`src/rtl/noc_input_buffer.sv`:
```
// Per-port NoC input stage: FIFO, head/body/tail framing and XY route request. Optional NOC_IBUF_PKTCNT_EN adds pkt_count.
// Latency: a pushed flit reaches out_flit one cycle later at the earliest (no bypass).
// Backpressure: in_ready drops when the FIFO is full; out_flit/out_route hold while out_ready is low.

module noc_ibuf_fifo #(
  parameter int WIDTH = 64,
  parameter int DEPTH = 4
) (
  input  logic                     clk,
  input  logic                     rst,
  input  logic                     push_vld,
  input  logic [WIDTH-1:0]         push_dat,
  output logic                     push_rdy,
  output logic                     pop_vld,
  output logic [WIDTH-1:0]         pop_dat,
  input  logic                     pop_rdy,
  output logic [$clog2(DEPTH):0]   count
);
  localparam int AW = $clog2(DEPTH);

  logic [WIDTH-1:0] mem [DEPTH];
  logic [AW-1:0]    wr_ptr;
  logic [AW-1:0]    rd_ptr;
  logic             push_fire;
  logic             pop_fire;

  // Full blocks a push even when a pop happens in the same cycle.
  assign push_rdy  = (count < (AW+1)'(DEPTH));
  assign pop_vld   = (count != '0);
  assign pop_dat   = mem[rd_ptr];
  assign push_fire = push_vld && push_rdy;
  assign pop_fire  = pop_vld && pop_rdy;

  always_ff @(posedge clk) begin
    if (push_fire) begin
      mem[wr_ptr] <= push_dat;
    end
  end

  always_ff @(posedge clk) begin
    if (rst) begin
      wr_ptr <= '0;
      rd_ptr <= '0;
      count  <= '0;
    end else begin
      if (push_fire) begin
        wr_ptr <= wr_ptr + AW'(1);
      end
      if (pop_fire) begin
        rd_ptr <= rd_ptr + AW'(1);
      end
      case ({push_fire, pop_fire})
        2'b10:   count <= count + (AW+1)'(1);
        2'b01:   count <= count - (AW+1)'(1);
        default: count <= count;
      endcase
    end
  end
endmodule

module noc_input_buffer #(
  parameter int DEPTH   = 4,
  parameter int COORD_W = 4,
  parameter int MY_X    = 0,
  parameter int MY_Y    = 0
) (
  input  logic                   clk,
  input  logic                   rst,
  input  logic [63:0]            in_flit,
  input  logic                   in_valid,
  output logic                   in_ready,
  output logic [63:0]            out_flit,
  output logic                   out_valid,
  output logic [4:0]             out_route,
  input  logic                   out_ready,
  output logic                   err_proto,
  output logic [$clog2(DEPTH):0] occupancy
`ifdef NOC_IBUF_PKTCNT_EN
  ,
  output logic [15:0]            pkt_count
`endif
);
  typedef enum logic {IDLE, IN_PKT} state_t;

  localparam logic [COORD_W-1:0] MY_X_C = COORD_W'(MY_X);
  localparam logic [COORD_W-1:0] MY_Y_C = COORD_W'(MY_Y);

  localparam logic [4:0] R_LOCAL = 5'b00001;
  localparam logic [4:0] R_NORTH = 5'b00010;
  localparam logic [4:0] R_EAST  = 5'b00100;
  localparam logic [4:0] R_SOUTH = 5'b01000;
  localparam logic [4:0] R_WEST  = 5'b10000;

  state_t             state_q, state_d;
  logic [4:0]         route_q, route_d;
  logic               err_q;
  logic               head_vld;
  logic [63:0]        head_dat;
  logic               fifo_pop;
  logic               fifo_push_rdy;
  logic [1:0]         flit_type;
  logic               starts_pkt;
  logic               ends_pkt;
  logic [COORD_W-1:0] dest_x;
  logic [COORD_W-1:0] dest_y;
  logic [4:0]         calc_route;
  logic               vld_c;
  logic [4:0]         route_c;
  logic               discard;
  logic               err_set;

  assign in_ready = fifo_push_rdy && !rst;

  noc_ibuf_fifo #(.WIDTH(64), .DEPTH(DEPTH)) u_fifo (
    .clk      (clk),
    .rst      (rst),
    .push_vld (in_valid && in_ready),
    .push_dat (in_flit),
    .push_rdy (fifo_push_rdy),
    .pop_vld  (head_vld),
    .pop_dat  (head_dat),
    .pop_rdy  (fifo_pop),
    .count    (occupancy)
  );

  // Type encoding: bit0 marks a packet start (head/single), bit1 a packet end (tail/single).
  assign flit_type  = head_dat[63:62];
  assign starts_pkt = flit_type[0];
  assign ends_pkt   = flit_type[1];
  assign dest_x     = head_dat[61 -: COORD_W];
  assign dest_y     = head_dat[61-COORD_W -: COORD_W];

  always_comb begin
    calc_route = R_LOCAL;
    if (dest_x > MY_X_C) begin
      calc_route = R_EAST;
    end else if (dest_x < MY_X_C) begin
      calc_route = R_WEST;
    end else if (dest_y > MY_Y_C) begin
      calc_route = R_NORTH;
    end else if (dest_y < MY_Y_C) begin
      calc_route = R_SOUTH;
    end
  end

  always_comb begin
    state_d = state_q;
    route_d = route_q;
    vld_c   = 1'b0;
    route_c = 5'b00000;
    discard = 1'b0;
    err_set = 1'b0;
    if (head_vld) begin
      if (starts_pkt) begin
        // A new head while a packet is open is flagged, then handled as a fresh packet.
        vld_c   = 1'b1;
        route_c = calc_route;
        err_set = (state_q == IN_PKT);
        if (out_ready) begin
          if (ends_pkt) begin
            state_d = IDLE;
            route_d = 5'b00000;
          end else begin
            state_d = IN_PKT;
            route_d = calc_route;
          end
        end
      end else if (state_q == IDLE) begin
        discard = 1'b1;
        err_set = 1'b1;
      end else begin
        vld_c   = 1'b1;
        route_c = route_q;
        if (out_ready && ends_pkt) begin
          state_d = IDLE;
          route_d = 5'b00000;
        end
      end
    end
  end

  assign fifo_pop  = (vld_c && out_ready) || discard;
  assign out_valid = vld_c;
  assign out_route = route_c;
  assign out_flit  = vld_c ? head_dat : 64'd0;
  assign err_proto = err_q;

  always_ff @(posedge clk) begin
    if (rst) begin
      state_q <= IDLE;
      route_q <= 5'b00000;
      err_q   <= 1'b0;
    end else begin
      state_q <= state_d;
      route_q <= route_d;
      if (err_set) begin
        err_q <= 1'b1;
      end
    end
  end

`ifdef NOC_IBUF_PKTCNT_EN
  logic [15:0] pkt_cnt_q;
  logic        pkt_done;

  assign pkt_done = vld_c && out_ready && ends_pkt;

  always_ff @(posedge clk) begin
    if (rst) begin
      pkt_cnt_q <= 16'd0;
    end else if (pkt_done) begin
      pkt_cnt_q <= pkt_cnt_q + 16'd1;
    end
  end

  assign pkt_count = pkt_cnt_q;
`else
  // Packet counter not built.
`endif
endmodule

```
`config.mk`:
```
export PLATFORM = ihp-sg13g2
export DESIGN_NAME = noc_input_buffer
export DESIGN_NICKNAME = d
export VERILOG_FILES = /design/src/rtl/noc_input_buffer.sv
export SDC_FILE = /design/constraint.sdc
export NUM_CORES = 1
export LEC_CHECK = 0
export BUFFER_PORTS_ARGS = -buffer_cell sg13g2_buf_2
export CAP_MARGIN = 20
export CORE_MARGIN = 20
export CORE_UTILIZATION = 40
export CTS_CLUSTER_SIZE = 4
export DETAILED_ROUTE_END_ITERATION = 8
export PLACE_DENSITY_LB_ADDON = 0.2
export SLEW_MARGIN = 5
export SYNTH_ARGS = -nofsm -noshare
export SYNTH_HDL_FRONTEND = slang
export SYNTH_SLANG_ARGS = --single-unit
```
`constraint.sdc`:
```
create_clock -name clk -period 1.9 [get_ports clk]
set_input_delay 0.095 -clock clk [delete_from_list [all_inputs] [get_ports clk]]
set_output_delay 0.095 -clock clk [all_outputs]
set_load 0.01 [all_outputs]
```
## After elaboration in Yosys (flattened, before gate mapping)

Memories as Yosys holds them, arrays and structs flattened. A register that Yosys moved wholly into a read port is not among the register bits.
Index checks and enable logic that the tools add are counted.

- Register bits after elaboration: 14
- RAM bits: 256
- Input bits: 68
- Word-level logic and storage cells: 60
- Memories: 1

Memories:

| name | depth | bits a word | rd ports | clocked after memory_dff | wr ports | RTL line | RTL |
|---|---|---|---|---|---|---|---|
| u_fifo.mem | 4 | 64 | 1 | 1 | 1 | 21 | `logic [WIDTH-1:0] mem [DEPTH];` |

- Add/sub/neg operators: 4
- Magnitude comparators: 3
- Equality and inequality tests: 3
- Muxes and demuxes: 29
- Reductions and logical operators: 14

Operators with widths:

| cell | number |
|---|---|
| two-way mux 64 bit | 1 |
| two-way mux 5 bit | 9 |
| two-way mux 1 bit | 15 |
| > comparator 4 x 1 -> 1 bit (second input constant) | 2 |
| logical AND 1 bit | 6 |
| two-way mux 2 bit | 3 |
| case mux 3 bit (2 select lines) | 1 |
| nonzero test 2 bit | 3 |
| adder 2 x 1 -> 2 bit (second input constant) | 2 |
| AND reduction 4 bit | 1 |
| adder 3 x 1 -> 3 bit (second input constant) | 1 |
| < comparator 3 bit (second input constant) | 1 |
| nonzero test 3 bit | 1 |
| subtractor 3 x 1 -> 3 bit (second input constant) | 1 |
| == test 2 x 1 -> 1 bit (second input constant) | 1 |
| == test 2 bit (second input constant) | 1 |
| != test 2 bit (second input constant) | 1 |
| AND reduction 2 bit | 1 |
| logical NOT 1 bit | 1 |
| logical OR 1 bit | 1 |

## Longest topological paths before layout

- Depth after elaboration: 8
- Gate-level depth with buffers: 8

## Modules after synthesis

A second synthesis with hierarchy kept.

- Cells, all modules: 790
- Area total of the unflattened synthesis: 23267.8 µm²

By module, submodules not included:

| module | instances | cells each | area an instance (µm²) | seq. area each (µm²) |
|---|---|---|---|---|
| noc_ibuf_fifo | 1 | 670 | 21861.6 | 12982.0 |
| noc_input_buffer | 1 | 120 | 1406.2 | 244.9 |

## Worst setup path before layout

Ideal clock, no wire load.

- Path kind: register to register
- Start point: reg (tool-made name)
- End point: reg u_fifo.count[1]
- Setup time: 0.127 ns
- Arrival: 1.134 ns
- Required time: 1.773 ns
- Slack: 0.639 ns
- Cell stages (with the launch flop): 9
- Path buffers: 3
- Clock period less this slack: 1.261 ns
- Cells stage by stage: dfrbpq_1 > buf_16 > mux4_1 > buf_8 > o21ai_1 > buf_4 > mux2_1 > a22oi_1 > a21oi_2

RTL lines:

| what | RTL line | RTL |
|---|---|---|
| to (signal assigned) | 53 | `2'b10: count <= count + (AW+1)'(1);` |
| to (signal assigned) | 54 | `2'b01: count <= count - (AW+1)'(1);` |
| to (signal assigned) | 55 | `default: count <= count;` |
| to (decl) | 17 | `output logic [$clog2(DEPTH):0] count` |

==> results.yml <==
synthesis:
  ys_seq_area_share_pct: 58.2
  synth_compound_area_share_pct: 0.862
  syn_area_per_cell_um2: 28.7
  synthMuxAreaShare_pct: 31.2
  netlist_area_mm2: 0.0227
  synthSimpleGateAreaFrac_pct: 4.44
  synth.distinct_cells: 34
  synth_xor_area_share_pct: 0.383
  yosys_warnings: 1
  synth_comb_area_leader: "multiplexers"
  synthCells: 793
  synth-seq-cells: 270
critical_path:
  worst-setup-path-type: "flop to output pin"
  startpoint_type: "flop"
  cp_common_cell: "buf_2"
  critical-path-top-delay-family: "buffers and inverters"
  critPathArrivalTime_ps: 1660
  path_max_fanout: 8
  critical_path_buf_inv_count: 3
  cp_slowest_stage_delay_ps: 310
  crit_path_cell_trace: "buf_1 -> buf_2 -> mux4_1 -> and2_1 -> buf_2"
  crit_path_end_kind: "output pin"
  critPathRequiredTime_ps: 1800
  crit_slowest_cell: "mux4_1"
  cp.depth: 5
  r2r_cells: 5
power_and_ir_drop:
  p_seq_share_pct: 42.8
  p_leak_nw: 1830
  powerDensity_mw_per_mm2: 773
  power.switching_w: 0.00448
  worst_ir_drop_vdd_mv: 9.94
  clock_power_share_pct: 40.8
  p_sw_share_pct: 18.6
  p_comb_share_pct: 16.5
  internal_power_w: 0.0196
  finalPower_w: 0.0241
detailed_routing:
  top_layer_used: "Metal4"
  wirelength_mm: 40.3
  routedWlPerCell_um: 28.8
  dr.pass1.iters: 4
  drc_errors: 0
  drt_iter0_drc: 175
  wl_metal2_mm: 22.3
  vias: 7458
  metal3_length_mm: 18.0
  antenna_left: 0
  avgViaCountPerCell: 5.32
  wl_metal4_um: 69
outcome:
  outcome: "finished with violations"
  violations: "fanout limit"
global_route:
  grt.total_usage_pct: 6.80
  first_global_vias: 8595
  grt_overflow: 0
  grt_max_degree: 17
  grt_pass1_wl_mm: 61.1
  grt_antenna_before_repair: 0
sta:
  min_period_ps: 1760
  worst_slack_ps: 141
  slew_violations: 0
  grt_setup_unrepaired: "false"
  finalCritPeriodShare_pct: 92.6
  worst_pin_slew_ps: 396
  fin_skew_ps: 6.60
  timing_hold_violations_final: 0
  drv_fanout: 1
  slew_headroom_pct: 84.2
  setup_viol: 0
  fmax_mhz: 569
floorplanning:
  rows: 62
  ios: 143
  start_util_pct: 40.8
  core_area_mm2: 0.0558
  die_h_um: 278
  tap_cells: 0
  dieArea_mm2: 0.0775
  dieWidth_um: 278
finish:
  multi_input_area_mm2: 0.00840
  ff_latch_area_mm2: 0.0132
  areaGrowthSynthToFinish_pct: 36.9
  layout_commonest_cell: "tiehi"
  fillers: 2758
  antennaDiodeCount: 0
  nNetsFinal: 1458
  final_cell_mix: "270 x tiehi, 269 x dfrbpq_1, 257 x mux2_1, 161 x buf_2, 96 x buf_16"
  drive_above_1_share_pct: 19.6
placement:
  place_ws_ps: 287
  portBuffers: 140
  place_congestion: 0.502
  dp_hpwl_mm: 29.6
clock_network:
  root_buffer: "buf_8"
  cts_tree: "built"
  cts_buffer_depth: 3
  cts_buffers: 85
  path_clk_slew_ps: 20
  cts.sinks: 270
  cts_setup_buffers: 0
  cts_max_level: 4
  clk_latency_ps: 390
worst_hold_path:
  worstHoldPathType: "input port to flop"
  whs_path_depth: 5
flow_run:
  drv_cap: 0
registers in the layout, indices dropped and copies added, names as in the netlist, named ones only:
register       cells
state_q            1
u_fifo.count       3
u_fifo.mem       256
u_fifo.rd_ptr      2
err_proto          1
route_q            3
u_fifo.wr_ptr      2
worst register-to-register path, delay by kind of cell, from the launching register on:
| kind | cells | stage delay [ps] |
|---|---|---|
| multiplexers | 1 | 190 |
| buffers and inverters | 3 | 550 |
| flip-flops | 1 | 200 |
| AND/OR/NAND/NOR | 1 | 370 |
layout make-up:
class	instances	area share, %
inverter	6	0.105
clock inverter	1	0.0233
multi-input combinational	455	27.0
tie	272	6.34
sequential	270	42.5
clock buffer	97	14.1
timing repair buffer	300	10.0
stage by stage:
stage                     cell area (µm²)  cells  setup TNS [ps]  hold slack (ps)  util (%)
after global placement              25600   1237               0              277      45.9
after detailed placement            25600   1237               0              282      45.9
after floorplan                     24700   1063               0              224         -
after CTS                           31100   1401           -96.3             55.1      55.7
final                               31100   1401               0             88.7      55.8
after global routing                31100   1401               0             67.0      55.8
worst paths after layout:
check / startpoint / end / slack, ps
setup / recovery: flop / out_flit[50] / 140
hold / removal: out_ready / state_q / 90
setup reg to reg: u_fifo.wr_ptr[1] / u_fifo.mem[2][16] / 470
hold reg to reg: err_proto / err_proto / 290
cell families after synthesis:
logic type	count (synthesis)
muxes	321
DFF	270
and+or+nand+nor	108
buffers and inverters	66
AOI/OAI and AO/OA	20
xor gates and xnor gates	6
other	2
metal layers:
layer   vias to the layer above  track usage [%]
Metal1                     4125                -
Metal2                     3315             16.8
Metal3                       18             11.0
Metal4                        0                0
Metal5                        -                0
timing repair:
item | CTS | global route
gates resized for setup | 8 | 11
setup endpoints to repair | 49 | 52
hold buffers | 66 | 0
endpoints found under the hold margin | 260 | 0
cells in the mapped netlist, drive strengths merged:
| library cell | n | area [µm²] |
|---|---|---|
| nand3 | 4 | 36.3 |
| or2 | 1 | 9.07 |
| nand2b | 4 | 41.7 |
| nor4 | 7 | 87.1 |
| buf | 60 | 1070 |
| mux2 | 257 | 4660 |
| nand3b | 2 | 25.4 |
| nand2 | 5 | 39.9 |
| a22oi | 1 | 10.8 |
| a21oi | 9 | 87.1 |
| xor2 | 2 | 29.0 |
| or4 | 2 | 29.0 |
| tiehi | 1 | 7.26 |
| nor3 | 1 | 16.3 |
| o21ai | 8 | 72.6 |
| tielo | 1 | 7.26 |
| inv | 6 | 32.7 |
| mux4 | 64 | 2440 |
| nor2 | 15 | 112 |
| and2 | 64 | 581 |
| a21o | 2 | 25.4 |
| xnor2 | 4 | 58.1 |
| nor2b | 3 | 30.8 |
| dfrbpq | 270 | 13200 |
power by group through the flow:
stage | Combinational (W) | Sequential (W) | Clock, W
3_5_place_dp | 0.00387 | 0.0104 | 0
4_1_cts | 0.00400 | 0.0103 | 0.00989
5_1_grt | 0.00427 | 0.0104 | 0.0102
6_report | 0.00396 | 0.0103 | 0.00982
3_3_place_gp | 0.00384 | 0.0103 | 0
2_1_floorplan | 0.00317 | 0.0101 | 0
(Power assumes the default switching activity.)
